**config.mk**
```make
export PLATFORM = asap7
export DESIGN_NAME = instr_fetch
export DESIGN_NICKNAME = d
export VERILOG_FILES = /design/src/rtl/instr_fetch.sv
export SDC_FILE = /design/constraint.sdc
export NUM_CORES = 1
export LEC_CHECK = 0
export BUFFER_PORTS_ARGS = -buffer_cell BUFx2_ASAP7_75t_R
export CORE_AREA = 1 1 11.5 11.7
export CORNER = WC
export DETAILED_ROUTE_END_ITERATION = 10
export DIE_AREA = 0 0 12.5 12.7
export PLACE_DENSITY = 0.81
export SLEW_MARGIN = 5
export SYNTH_ARGS = -nofsm -noshare
export SYNTH_HDL_FRONTEND = slang
export SYNTH_SLANG_ARGS = --single-unit
export TNS_END_PERCENT = 1
```
**constraint.sdc**
```tcl
# times in ps, capacitances in fF
create_clock -name Clk -period 520 [get_ports Clk]
set_input_delay 104 -clock Clk [delete_from_list [all_inputs] [get_ports Clk]]
set_output_delay 104 -clock Clk [all_outputs]
set_load 2 [all_outputs]
```
**src/rtl/instr_fetch.sv**
```systemverilog
// Multicycle instruction fetch: PC latch, memory read handshake,
// instruction register and MIPS field decode. Optional IF_TIMEOUT_EN.
module instr_fetch #(
    parameter int ADDR_W      = 32,
    parameter int DATA_W      = 32,
    parameter int TIMEOUT_CYC = 16
) (
    input  logic              Clk,
    input  logic              Reset,
    input  logic              Start,
    input  logic [ADDR_W-1:0] PC,
    output logic [ADDR_W-1:0] MemAddr,
    output logic              MemRead,
    input  logic              MemReady,
    input  logic [DATA_W-1:0] MemData,
    output logic              Busy,
    output logic              IRValid,
    output logic [DATA_W-1:0] Instr,
    output logic [5:0]        Opcode,
    output logic [4:0]        Rs,
    output logic [4:0]        Rt,
    output logic [4:0]        Rd,
    output logic [4:0]        Shamt,
    output logic [5:0]        Funct,
    output logic [15:0]       Imm16,
    output logic [25:0]       Jaddr,
    output logic              AddrErr,
    output logic              Timeout
);

    typedef enum logic [1:0] {
        IDLE = 2'd0,
        REQ  = 2'd1,
        DONE = 2'd2,
        ERR  = 2'd3
    } state_t;

    state_t            state_q;
    logic [ADDR_W-1:0] mem_addr_q;
    logic [DATA_W-1:0] instr_q;
    logic              mem_read_q;
    logic              busy_q;
    logic              ir_valid_q;
    logic              addr_err_q;
    logic              aligned;

    assign aligned = (PC[1:0] == 2'b00);

`ifdef IF_TIMEOUT_EN
    localparam int CNT_W = $clog2(TIMEOUT_CYC + 1);
    localparam logic [CNT_W-1:0] TO_LAST = CNT_W'(TIMEOUT_CYC - 1);

    logic [CNT_W-1:0] to_cnt_q;
    logic [CNT_W-1:0] to_cnt_d;
    logic             timeout_q;

    // Next value of the REQ wait counter.
    always_comb begin
        to_cnt_d = to_cnt_q + CNT_W'(1);
    end
`endif

    // Fetch FSM; every status output is a register so none of them
    // depends combinationally on an input.
    always_ff @(posedge Clk or posedge Reset) begin
        if (Reset) begin
            state_q    <= IDLE;
            mem_addr_q <= '0;
            instr_q    <= '0;
            mem_read_q <= 1'b0;
            busy_q     <= 1'b0;
            ir_valid_q <= 1'b0;
            addr_err_q <= 1'b0;
`ifdef IF_TIMEOUT_EN
            to_cnt_q   <= '0;
            timeout_q  <= 1'b0;
`endif
        end else begin
            ir_valid_q <= 1'b0;
            addr_err_q <= 1'b0;
`ifdef IF_TIMEOUT_EN
            timeout_q  <= 1'b0;
`endif
            unique case (state_q)
                IDLE: begin
                    if (Start) begin
                        busy_q <= 1'b1;
                        if (aligned) begin
                            mem_addr_q <= PC;
                            mem_read_q <= 1'b1;
                            state_q    <= REQ;
`ifdef IF_TIMEOUT_EN
                            to_cnt_q   <= '0;
`endif
                        end else begin
                            addr_err_q <= 1'b1;
                            state_q    <= ERR;
                        end
                    end
                end
                REQ: begin
                    if (MemReady) begin
                        instr_q    <= MemData;
                        mem_read_q <= 1'b0;
                        ir_valid_q <= 1'b1;
                        state_q    <= DONE;
                    end
`ifdef IF_TIMEOUT_EN
                    else if (to_cnt_q == TO_LAST) begin
                        mem_read_q <= 1'b0;
                        timeout_q  <= 1'b1;
                        state_q    <= ERR;
                    end else begin
                        to_cnt_q <= to_cnt_d;
                    end
`endif
                end
                DONE: begin
                    busy_q  <= 1'b0;
                    state_q <= IDLE;
                end
                ERR: begin
                    busy_q  <= 1'b0;
                    state_q <= IDLE;
                end
                default: begin
                    mem_read_q <= 1'b0;
                    busy_q     <= 1'b0;
                    state_q    <= IDLE;
                end
            endcase
        end
    end

    assign MemAddr = mem_addr_q;
    assign MemRead = mem_read_q;
    assign Busy    = busy_q;
    assign IRValid = ir_valid_q;
    assign AddrErr = addr_err_q;
    assign Instr   = instr_q;

`ifdef IF_TIMEOUT_EN
    assign Timeout = timeout_q;
`else
    assign Timeout = 1'b0;
`endif

    // Field slices follow the instruction register directly.
    assign Opcode = instr_q[31:26];
    assign Rs     = instr_q[25:21];
    assign Rt     = instr_q[20:16];
    assign Rd     = instr_q[15:11];
    assign Shamt  = instr_q[10:6];
    assign Funct  = instr_q[5:0];
    assign Imm16  = instr_q[15:0];
    assign Jaddr  = instr_q[25:0];

endmodule

```
# Word level (Yosys, flattened, before mapping)
# Cells that the tools add are included.
[word_totals] output_inout_bits=143 elab_cells=38 in_bits=68 register_bits=70
[op_classes] n_eq_ne=6 reduce_logical=10 n_mux=15
[ops] operator="$mux 1" n=9
[ops] operator="$mux 2" n=3
[ops] operator="$ne 2x2->1 const B" n=3
[ops] operator="$pmux 2 s3" n=1
[ops] operator="$reduce_and 2->1" n=3
[ops] operator="$eq 2x2->1 const B" n=2
[ops] operator="$logic_not 2->1" n=2
[ops] operator="$pmux 1 s2" n=2
[ops] operator="$reduce_and 4->1" n=1
[ops] operator="$reduce_bool 2->1" n=2
[ops] operator="$reduce_and 3->1" n=1
[ops] operator="$eq 2x1->1 const B" n=1
[ops] operator="$reduce_or 2->1" n=1

# Longest topological paths before layout
# Gate-level depths: netlist (run 1).
[logic_depth] word_depth=4 ltp_mapped=4 ltp_nobuf=3

# Worst setup path after synthesis (run 1)
# Ideal clock, no wire load.
[synth_path] kind="register to register" from="register state_q[1]" to="register mem_read_q, in the netlist MemRead" arrival_ps=277.1 stages_incl_launch_ff=5 n_path_buf=1 synth_period_minus_slack_ps=311.4 setup_ps=34.2 setup_slack_ps=208.6 required_ps=485.8 path_cell_list="DFFASRHQNx1 NAND2x2 BUFx3 AO21x1 OA21x2"
[synth_between] elab_chain_len=3 word_cells_on_any_way=8 classes_between="eq/ne (4); mux (1); reduce/logical (3)"
[synth_rtl] element="from (decl)" line_no="38" source="state_t state_q;"
[synth_rtl] element="from (signal assigned)" line_no="67" source="state_q <= IDLE;"
[synth_rtl] element="from (signal assigned)" line_no="91" source="state_q <= REQ;"
[synth_rtl] element="from (signal assigned)" line_no="97" source="state_q <= ERR;"
[synth_rtl] element="$eq 2x1->1 or $logic_not 2->1 (tied branches)" line_no="84" source="unique case (state_q)"
[synth_rtl] element="$ne 2x2->1 (no source line) or $reduce_bool 2->1 (tied branches)"
[synth_rtl] element="$reduce_and 4->1 (no source line)"
[synth_rtl] element="to (signal assigned)" line_no="70" source="mem_read_q <= 1'b0;"
[synth_rtl] element="to (signal assigned)" line_no="90" source="mem_read_q <= 1'b1;"
[synth_rtl] element="to (signal assigned)" line_no="104" source="mem_read_q <= 1'b0;"
[synth_rtl] element="to (decl)" line_no="41" source="logic mem_read_q;"
# Parallel ways exist; a longest one is shown, timed or not.
# A chain may end at the register's enable or synchronous reset.

# Worst setup path after layout (run 1)
[layout_path] from="register state_q[1]" to="register mem_addr_q[26], in the netlist MemAddr[26]"
[layout_between] elab_chain_len=2
[layout_rtl] element="$logic_not 2->1" line_no="84"
[layout_rtl] element="$reduce_and 3->1 (no source line)"
[layout_rtl] element="to (signal assigned)" line_no="68" source="mem_addr_q <= '0;"
[layout_rtl] element="to (signal assigned)" line_no="89" source="mem_addr_q <= PC;"
[layout_rtl] element="to (decl)" line_no="39" source="logic [ADDR_W-1:0] mem_addr_q;"
# No other way between the ends.

==> run_results.csv, run 1 <==
group,metric,value,unit
run_status,outcome,"finished clean",
synth,synth_xor_area_share,0,%
drt,ant_nets,0,
flow_run,drv_cap,0,
final_layout,area_growth_syn_to_layout,29.8,%
setup_path,reg2reg_from,"state_q[1]",
synth,ys_ff_latch,70,
floorplan,rows,39,
grt,globalRouteTotalUtil,8.82,%
sta,max_slew_margin,41.1,%
synth,synth_fa_ha_area_share,0,%
sta,fmax,2320,MHz
drt,avgViaCountPerCell,5.82,
synth,avgSynthCellArea,0.134,um^2
placed_design,portBuffers,209,
sta,setup-tns-final,0,ps
clock_network,cts_made_buffers,9,
power,powerDensity,11200,nW/um^2
min_path,hp-start,"PC[29]",
floorplan,die-height,12.7,um
synth,ys_seq_area_share,52.3,%
synth,synth-compound-area-share,19.0,%
final_layout,antennaDiodeCount,0,
final_layout,finalNonFillerCells,660,
drt,m2Wirelength,351,um
clock_network,clk_pin_slew,53,ps
setup_path,rr_endpoint,"MemAddr[26]",
clock_network,cts.path.max_buffers,2,
final_layout,layout.nets,645,
clock_network,cts_resized,0,
grt,grt_util_m2,17.6,%
drt,firstDrtPassIters,3,
grt,grt_pass1_vias,3742,
setup_path,cp-start-kind,"register",
clock_network,cts_root_buffer,"BUFx2",
setup_path,required,585,ps
grt,overflow,0,
synth,synth_area,50.8,um^2
synth,synth_simple_gate_area_share,7.99,%
setup_path,crit_arrival,495,ps
sta,period_needed,430,ps
grt,grt_max_degree,41,
synth,yosysWarnings,1,
min_path,holdPathEnd,"MemAddr[29]",
sta,hold_viol_final,0,
clock_network,cts_tree,"built",
grt,busiest_layer,"M2",
floorplan,coreArea,110,um^2
final_layout,drive_above_1_share,52.4,%
placed_design,pre_cts_ws,105,ps
grt,use_m3,16.8,%
clock_network,cts-htree-levels,3,
sta,tightest_slew,189,ps
synth,ys_top_cells_by_count,"77 x BUFx2, 70 x DFFASRHQNx1, 70 x INVx1",
synth,synth.area.top_cells,"DFFASRHQNx1 52%, OA21x2 13%, BUFx2 11%",
floorplan,die-area,159,um^2
setup_path,reg2reg_depth,3,
synth,ys.flop_type,"DFFASRHQNx1",
sta,rsz0062_at_grt,"false",
synth,synth_most_common_cell,"BUFx2",
sta,finalSetupViolations,0,
setup_path,endpoint_kind,"register",
drt,wl_m4,208,um
setup_path,path_class,"register to register",
min_path,hold_class,"input port to register",
synth,ys_types,18,
setup_path,reg2reg_slack,90,ps
floorplan,dieWidth,12.5,um
clock_network,clock_latency,94,ps
placed_design,gp_congestion,0.530,
synth,synth_comb_area_leader,"buffers and inverters",
synth,yosysTopAreaCell,"DFFASRHQNx1",
grt,grt_pass1_wl,1780,um
drt,totalWireLength,1160,um
synth,synthArstFlopShare,100,%
floorplan,io_pins,211,
synth,synth_top_area_share,52.3,%
sta,fin_crit_sh,82.7,%
final_layout,finalCoreUtilization,60.0,%
min_path,hold_depth,2,
clock_network,postCtsSetupBuffers,0,
clock_network,clock_sinks,70,
sta,drv_slew,0,
final_layout,num-fill-cells,600,
sta,fin_ws,89.7,ps
placed_design,dpl.hpwl,910,um
placed_design,dpl.cell_count,644,
power,p_leak,599,nW
power,peakVddDrop,4.32,mV
sta,finClkSkew,9.62,ps
clock_network,cts_hold_buf,0,
drt,drcViolationCount,0,
floorplan,initial_core_util,46.2,%
power,finalPower,0.736,mW
synth,synth_cells,378,
drt,wl_per_cell,1.75,um
drt,drt_iter0_drc,82,
drt,m3WireLength,522,um
setup_path,path_max_fanout,32,
drt,vias,3842,
grt,grt_use_m4,5.26,%
cell families (layout without fill, tap and decap cells):
kind of cell	after synthesis	after routing
other	2	71
AOI/OAI and AO/OA	99	99
and+or+nand+nor	43	43
buffers and inverters	164	299
DFF	70	70
sequential cells by signal (all words and copies together) (netlist names):
register  flops
AddrErr       1
Busy          1
IRValid       1
Instr        32
MemAddr      32
MemRead       1
state_q       2
final cells by class:
type / count / area, um^2 / share of cell area [%]
Tie cell: 71 / 3.11 / 4.71
Clock buffer: 14 / 1.39 / 2.10
Clock inverter: 2 / 0.146 / 0.221
Tap cell: 78 / 2.27 / 3.45
Multi-Input combinational cell: 142 / 13.7 / 20.8
Timing Repair Buffer: 213 / 15.6 / 23.7
Inverter: 70 / 3.09 / 4.69
Sequential cell: 70 / 26.5 / 40.3
stage by stage:
step	hold slack, ps	cell area, um^2
detailed placement	101	64.3
CTS	29.9	65.9
finish	33.7	65.9
global placement	101	64.3
global route	20.3	65.9
floorplan	112	53.8
report_power, final:
| part | internal, mW | leakage [nW] | switching (mW) |
|---|---|---|---|
| clock | 0.0354 | 24.3 | 0.0416 |
| sequential | 0.216 | 180 | 0.0184 |
| combinational | 0.201 | 394 | 0.222 |
cells in the final DEF (no fill, tap or decap):
cell type    Yosys  routed
INVx3            0       3
BUFx6f           4       1
NAND2x2          2       2
AO21x1          32      32
OA211x2          1       1
OA21x2          66      66
AND3x4           1       1
INVx1           70      69
TIELOx1          1       1
BUFx10           0       2
BUFx2           77     221
TIEHIx1          1      70
BUFx3           12       2
DFFASRHQNx1     70      70
AND3x1           1       1
OR3x1           32      32
AND2x2           4       4
NOR2x2           1       1
NOR2x1           2       2
BUFx8            0       1
worst max-delay path, cell delays in order, from the launching register on:
cell and delay (ps):
DFFASRHQNx1 137, AND3x4 88, NAND2x2 99, OA21x2 64
worst max path at each step:
stage,from,slack (ps),depth (start not counted),endpoint
final,state_q[1],90,3,MemAddr[26]
after global routing,state_q[1],79,3,MemAddr[27]
after CTS,state_q[1],95,3,MemAddr[20]
after detailed placement,Start,105,4,MemAddr[31]
after global placement,Start,112,4,MemAddr[26]
after floorplan,Reset,96,1,AddrErr
layer usage:
layer,part of all wire (%),up-vias
M1,-,1432
M2,30,1958
M3,45,353
M4,18,99
M5,6.4,0
M6,0,0
M7,0,-
Power figures use the tool's default switching activity.
==> run 2: changes to the inputs <==
==> constraint.sdc (replaced) <==
# times in ps, capacitances in fF
create_clock -name Clk -period 400 [get_ports Clk]
set_input_delay 80 -clock Clk [delete_from_list [all_inputs] [get_ports Clk]]
set_output_delay 80 -clock Clk [all_outputs]
set_load 2 [all_outputs]
==> run_results.csv, run 2 (synthesis gave the netlist of run 1 again) <==
group,metric,value,unit
final_layout,num-fill-cells,566,
drt,totalWireLength,1150,um
power,clkPwrFrac,10.2,%
grt,grt_pass1_wl,1760,um
placed_design,dpl.hpwl,893,um
floorplan,die-height,12.7,um
power,p_leak,614,nW
power,finalPower,0.958,mW
sta,fin_crit_sh,94.5,%
clock_network,clock_latency,93,ps
grt,grt_pass1_vias,3833,
placed_design,gp_congestion,0.540,
grt,grt_max_degree,45,
final_layout,finalCoreUtilization,60.8,%
clock_network,clock_sinks,70,
final_layout,drive_above_1_share,53.1,%
setup_path,crit_arrival,443,ps
final_layout,layout.nets,654,
final_layout,area_growth_syn_to_layout,31.4,%
floorplan,die-area,159,um^2
sta,max_slew_margin,43.8,%
placed_design,portBuffers,209,
drt,drt_iter0_drc,67,
clock_network,cts_made_buffers,9,
sta,tightest_slew,180,ps
floorplan,rows,39,
drt,ant_nets,0,
floorplan,dieWidth,12.5,um
placed_design,placed_cell_area,64.7,um^2
run_status,outcome,"finished clean",
placed_design,pre_cts_ws,33.7,ps
sta,finalSetupViolations,0,
setup_path,endpoint_kind,"register",
drt,drcViolationCount,0,
placed_design,dpl.cell_count,647,
clock_network,cts_tree,"built",
final_layout,final_cell_mix,"228 x BUFx2, 70 x DFFASRHQNx1, 70 x TIEHIx1, 69 x INVx1, 66 x OA21x2",
clock_network,cts_root_buffer,"BUFx2",
sta,finClkSkew,8.50,ps
drt,firstDrtPassIters,3,
sta,holdWs,11.6,ps
final_layout,antennaDiodeCount,0,
setup_path,required,465,ps
sta,setup-tns-final,0,ps
power,peakVddDrop,5.74,mV
final_layout,finalInstanceArea,66.7,um^2
power,p_switching,0.363,mW
sta,hold_viol_final,0,
drt,avgViaCountPerCell,5.84,
power,powerDensity,14400,nW/um^2
power,pwr-share-seq,31.9,%
sta,fmax,2650,MHz
floorplan,coreArea,110,um^2
flow_run,drv_cap,0,
setup_path,path_class,"register to register",
drt,wl_per_cell,1.72,um
grt,globalRouteTotalUtil,8.51,%
sta,period_needed,378,ps
drt,vias,3899,
floorplan,initial_core_util,46.2,%
final_layout,finalNonFillerCells,668,
sta,drv_slew,0,
power,comb_power_share,57.9,%
grt,overflow,0,
setup_path,path_max_fanout,32,
clock_network,cts-htree-levels,3,
setup_path,cp-start-kind,"register",
sta,fin_ws,22.1,ps
clock_network,cts_resized,0,
power,internal_power,0.595,mW
setup_path,reg2reg_depth,3,
floorplan,io_pins,211,
power,netSwitchingFraction,37.9,%
final_layout,layout_commonest_cell,"BUFx2",
sta,rsz0062_at_grt,"false",
min_path,hold_class,"input port to register",
clock_network,clk_pin_slew,49,ps
clock_network,cts.path.max_buffers,2,
min_path,hold_depth,2,
-- run 2: cell types whose count changed in the layout (fill, tap and decap cells not counted), sizes merged --
cell	change
INV	-2
BUF	+10
-- run 2: repair_timing --
item                      4_1_cts  5_1_grt
setup buffers                   0        0
hold endpoints to repair        0       19
hold buffers                    0        6
-- run 2: routing by layer --
layer | vias to the layer above | routed length (um) | track usage (%) | part of all wire [%]
M3 | 351 | 515 | 15.9 | 45
M4 | 96 | 204 | 6.08 | 18
M6 | 0 | 0 | 0 | 0
M2 | 2003 | 362 | 16.9 | 32
M7 | - | 0 | 0 | 0
M1 | 1449 | - | - | -
M5 | 0 | 64 | 3.58 | 5.6
-- run 2: path summary, 6_finish.rpt --
check | to | slack [ps] | startpoint
setup / recovery | MemAddr[31] | 22 | state_q[1]
min in group asynchronous | MemAddr[4] | 30 | Reset
setup reg to reg | MemAddr[31] | 22 | state_q[1]
hold / removal | MemAddr[28] | 12 | PC[28]
max in group asynchronous | Instr[2] | 237 | Reset
hold reg to reg | MemAddr[0] | 102 | MemAddr[0]
-- run 2: critical path, cell delays in order (launching register included) --
cell         delay, ps
DFFASRHQNx1        135
AND3x4              61
NAND2x2             84
OA21x2              64
-- run 2: layout make-up --
| cell class | instances | area (um^2) | area share (%) |
|---|---|---|---|
| Clock buffer | 15 | 1.50 | 2.25 |
| Inverter | 70 | 3.09 | 4.64 |
| Multi-Input combinational cell | 142 | 13.7 | 20.6 |
| Sequential cell | 70 | 26.5 | 39.8 |
| Tap cell | 78 | 2.27 | 3.41 |
| Tie cell | 71 | 3.11 | 4.66 |
| Timing Repair Buffer | 222 | 16.5 | 24.7 |
-- run 2: power by group through the flow --
stage | sequential [mW] | clock, mW | combinational (mW)
finish | 0.305 | 0.0978 | 0.555
global route | 0.309 | 0.106 | 0.583
CTS | 0.306 | 0.0996 | 0.561
detailed placement | 0.311 | 0 | 0.558
global placement | 0.310 | 0 | 0.553
floorplan | 0.310 | 0 | 0.435
==> run 3: changes to the inputs <==
==> constraint.sdc (replaced) <==
# times in ps, capacitances in fF
create_clock -name Clk -period 430 [get_ports Clk]
set_input_delay 86 -clock Clk [delete_from_list [all_inputs] [get_ports Clk]]
set_output_delay 86 -clock Clk [all_outputs]
set_load 2 [all_outputs]
==> run_results.csv, run 3 (synthesis gave the netlist of run 1 again) <==
group,metric,value,unit
run_status,outcome,"finished clean",
final_layout,regArea,26.5,um^2
setup_path,slowest_stage,"DFFASRHQNx1",
setup_path,rr_endpoint,"Instr[27]",
setup_path,reg2reg_slack,47,ps
clock_network,cts_made_buffers,9,
final_layout,layout.nets,647,
floorplan,rows,39,
setup_path,crit_arrival,447,ps
final_layout,antennaDiodeCount,0,
drt,ant_nets,0,
power,p_leak,609,nW
drt,avgViaCountPerCell,5.84,
final_layout,layout_commonest_cell,"BUFx2",
sta,hold_viol_final,0,
floorplan,die-area,159,um^2
clock_network,postCtsSetupBuffers,0,
sta,rsz0062_at_grt,"false",
clock_network,cts_root_buffer,"BUFx2",
drt,m2Wirelength,366,um
sta,tightest_slew,183,ps
sta,setup-tns-final,0,ps
min_path,hold_class,"input port to register",
final_layout,finalNonFillerCells,662,
sta,fmax,2610,MHz
drt,wl_per_cell,1.72,um
final_layout,multiInputGateArea,13.7,um^2
setup_path,crit_path_max_incr_delay,109,ps
drt,drcViolationCount,0,
power,powerDensity,13600,nW/um^2
floorplan,io_pins,211,
min_path,hp-start,"PC[14]",
final_layout,num-fill-cells,549,
final_layout,final_cell_mix,"221 x BUFx2, 70 x DFFASRHQNx1, 70 x TIEHIx1, 69 x INVx1, 66 x OA21x2",
final_layout,area_growth_syn_to_layout,30.7,%
placed_design,dpl.cell_count,646,
clock_network,cts_resized,0,
final_layout,drive_above_1_share,52.6,%
setup_path,reg2reg_depth,3,
grt,grt_pass1_vias,3751,
drt,totalWireLength,1140,um
clock_network,clock_sinks,70,
floorplan,initial_core_util,46.2,%
setup_path,cp-start-kind,"register",
clock_network,clock_latency,93,ps
power,peakVddDrop,5.65,mV
min_path,hold_depth,2,
grt,overflow,0,
clock_network,cts_hold_buf,0,
grt,grt_pass1_wl,1760,um
placed_design,portBuffers,209,
drt,drt_iter0_drc,60,
drt,m3WireLength,512,um
setup_path,reg2reg_from,"state_q[0]",
grt,globalRouteTotalUtil,8.55,%
placed_design,dpl.hpwl,902,um
clock_network,clk_pin_slew,52,ps
floorplan,coreArea,110,um^2
floorplan,dieWidth,12.5,um
sta,period_needed,383,ps
setup_path,path_class,"register to register",
sta,finalSetupViolations,0,
setup_path,required,495,ps
flow_run,drv_cap,0,
sta,drv_slew,0,
drt,wl_m4,199,um
sta,finClkSkew,9.09,ps
drt,firstDrtPassIters,3,
drt,vias,3865,
clock_network,cts-htree-levels,3,
sta,max_slew_margin,42.7,%
grt,grt_max_degree,39,
setup_path,crit_chain,"BUFx5 -> NOR2x2 -> OA21x2",
sta,fin_crit_sh,89.0,%
setup_path,crit_buf_inv,1,
clock_network,cts.path.max_buffers,2,
min_path,holdPathEnd,"MemAddr[14]",
placed_design,gp_congestion,0.530,
clock_network,cts_tree,"built",
setup_path,path_max_fanout,38,
floorplan,die-height,12.7,um
setup_path,path_delay_family,"flip-flops",
setup_path,endpoint_kind,"register",
run 3: cell types whose count changed in the layout (fill, tap and decap cells not counted), sizes merged:
cell,delta
BUF,-7
INV,+1
run 3: layer usage:
metal | global-route usage (%) | vias up | part of all wire, %
M1 | - | 1436 | -
M2 | 17.4 | 2003 | 32
M3 | 15.7 | 332 | 45
M4 | 6.18 | 94 | 17
M5 | 3.37 | 0 | 5.4
M6 | 0 | 0 | 0
M7 | 0 | - | 0
run 3: cell type report:
type / instances / area share (%)
Clock buffer: 15 / 2.51
Clock inverter: 1 / 0.132
Inverter: 70 / 4.66
Multi-Input combinational cell: 142 / 20.7
Sequential cell: 70 / 40.0
Tap cell: 78 / 3.43
Tie cell: 71 / 4.68
Timing Repair Buffer: 215 / 23.9
run 3: worst register-to-register path: cells and delay by family (launching register included):
kind	cells	stage delay, ps
AOI/OAI and AO/OA	1	73
buffers and inverters	1	75
DFF	1	109
and+or+nand+nor	1	98
run 3: how the worst max path moves through the flow:
stage,start,end,slack (ps),cells after the start
detailed placement,state_q[0],Instr[21],56,3
floorplan,Reset,AddrErr,24,1
CTS,state_q[0],Instr[12],46,3
global placement,state_q[0],Instr[18],68,3
finish,state_q[0],Instr[27],47,3
global route,state_q[0],Instr[12],31,3
run 3: metrics by stage:
step / hold WS [ps] / area, um^2 / power (mW) / setup WS (ps) / utilization [%]
floorplan: 101 / 53.8 / 0.693 / 24.4 / -
global placement: 102 / 64.6 / 0.799 / 67.5 / 58.9
detailed placement: 102 / 64.6 / 0.807 / 55.5 / 58.9
CTS: 12.0 / 66.3 / 0.907 / 46.0 / 60.4
global route: 3.34 / 66.3 / 0.935 / 30.9 / 60.4
finish: 16.8 / 66.3 / 0.900 / 47.3 / 60.4
run 3: report_power, final:
group	total, mW	switching [mW]	internal (mW)	leakage, nW
combinational	0.513	0.267	0.245	399
clock	0.102	0.0498	0.0526	29.2
sequential	0.284	0.0228	0.262	180
total	0.900	0.339	0.560	609
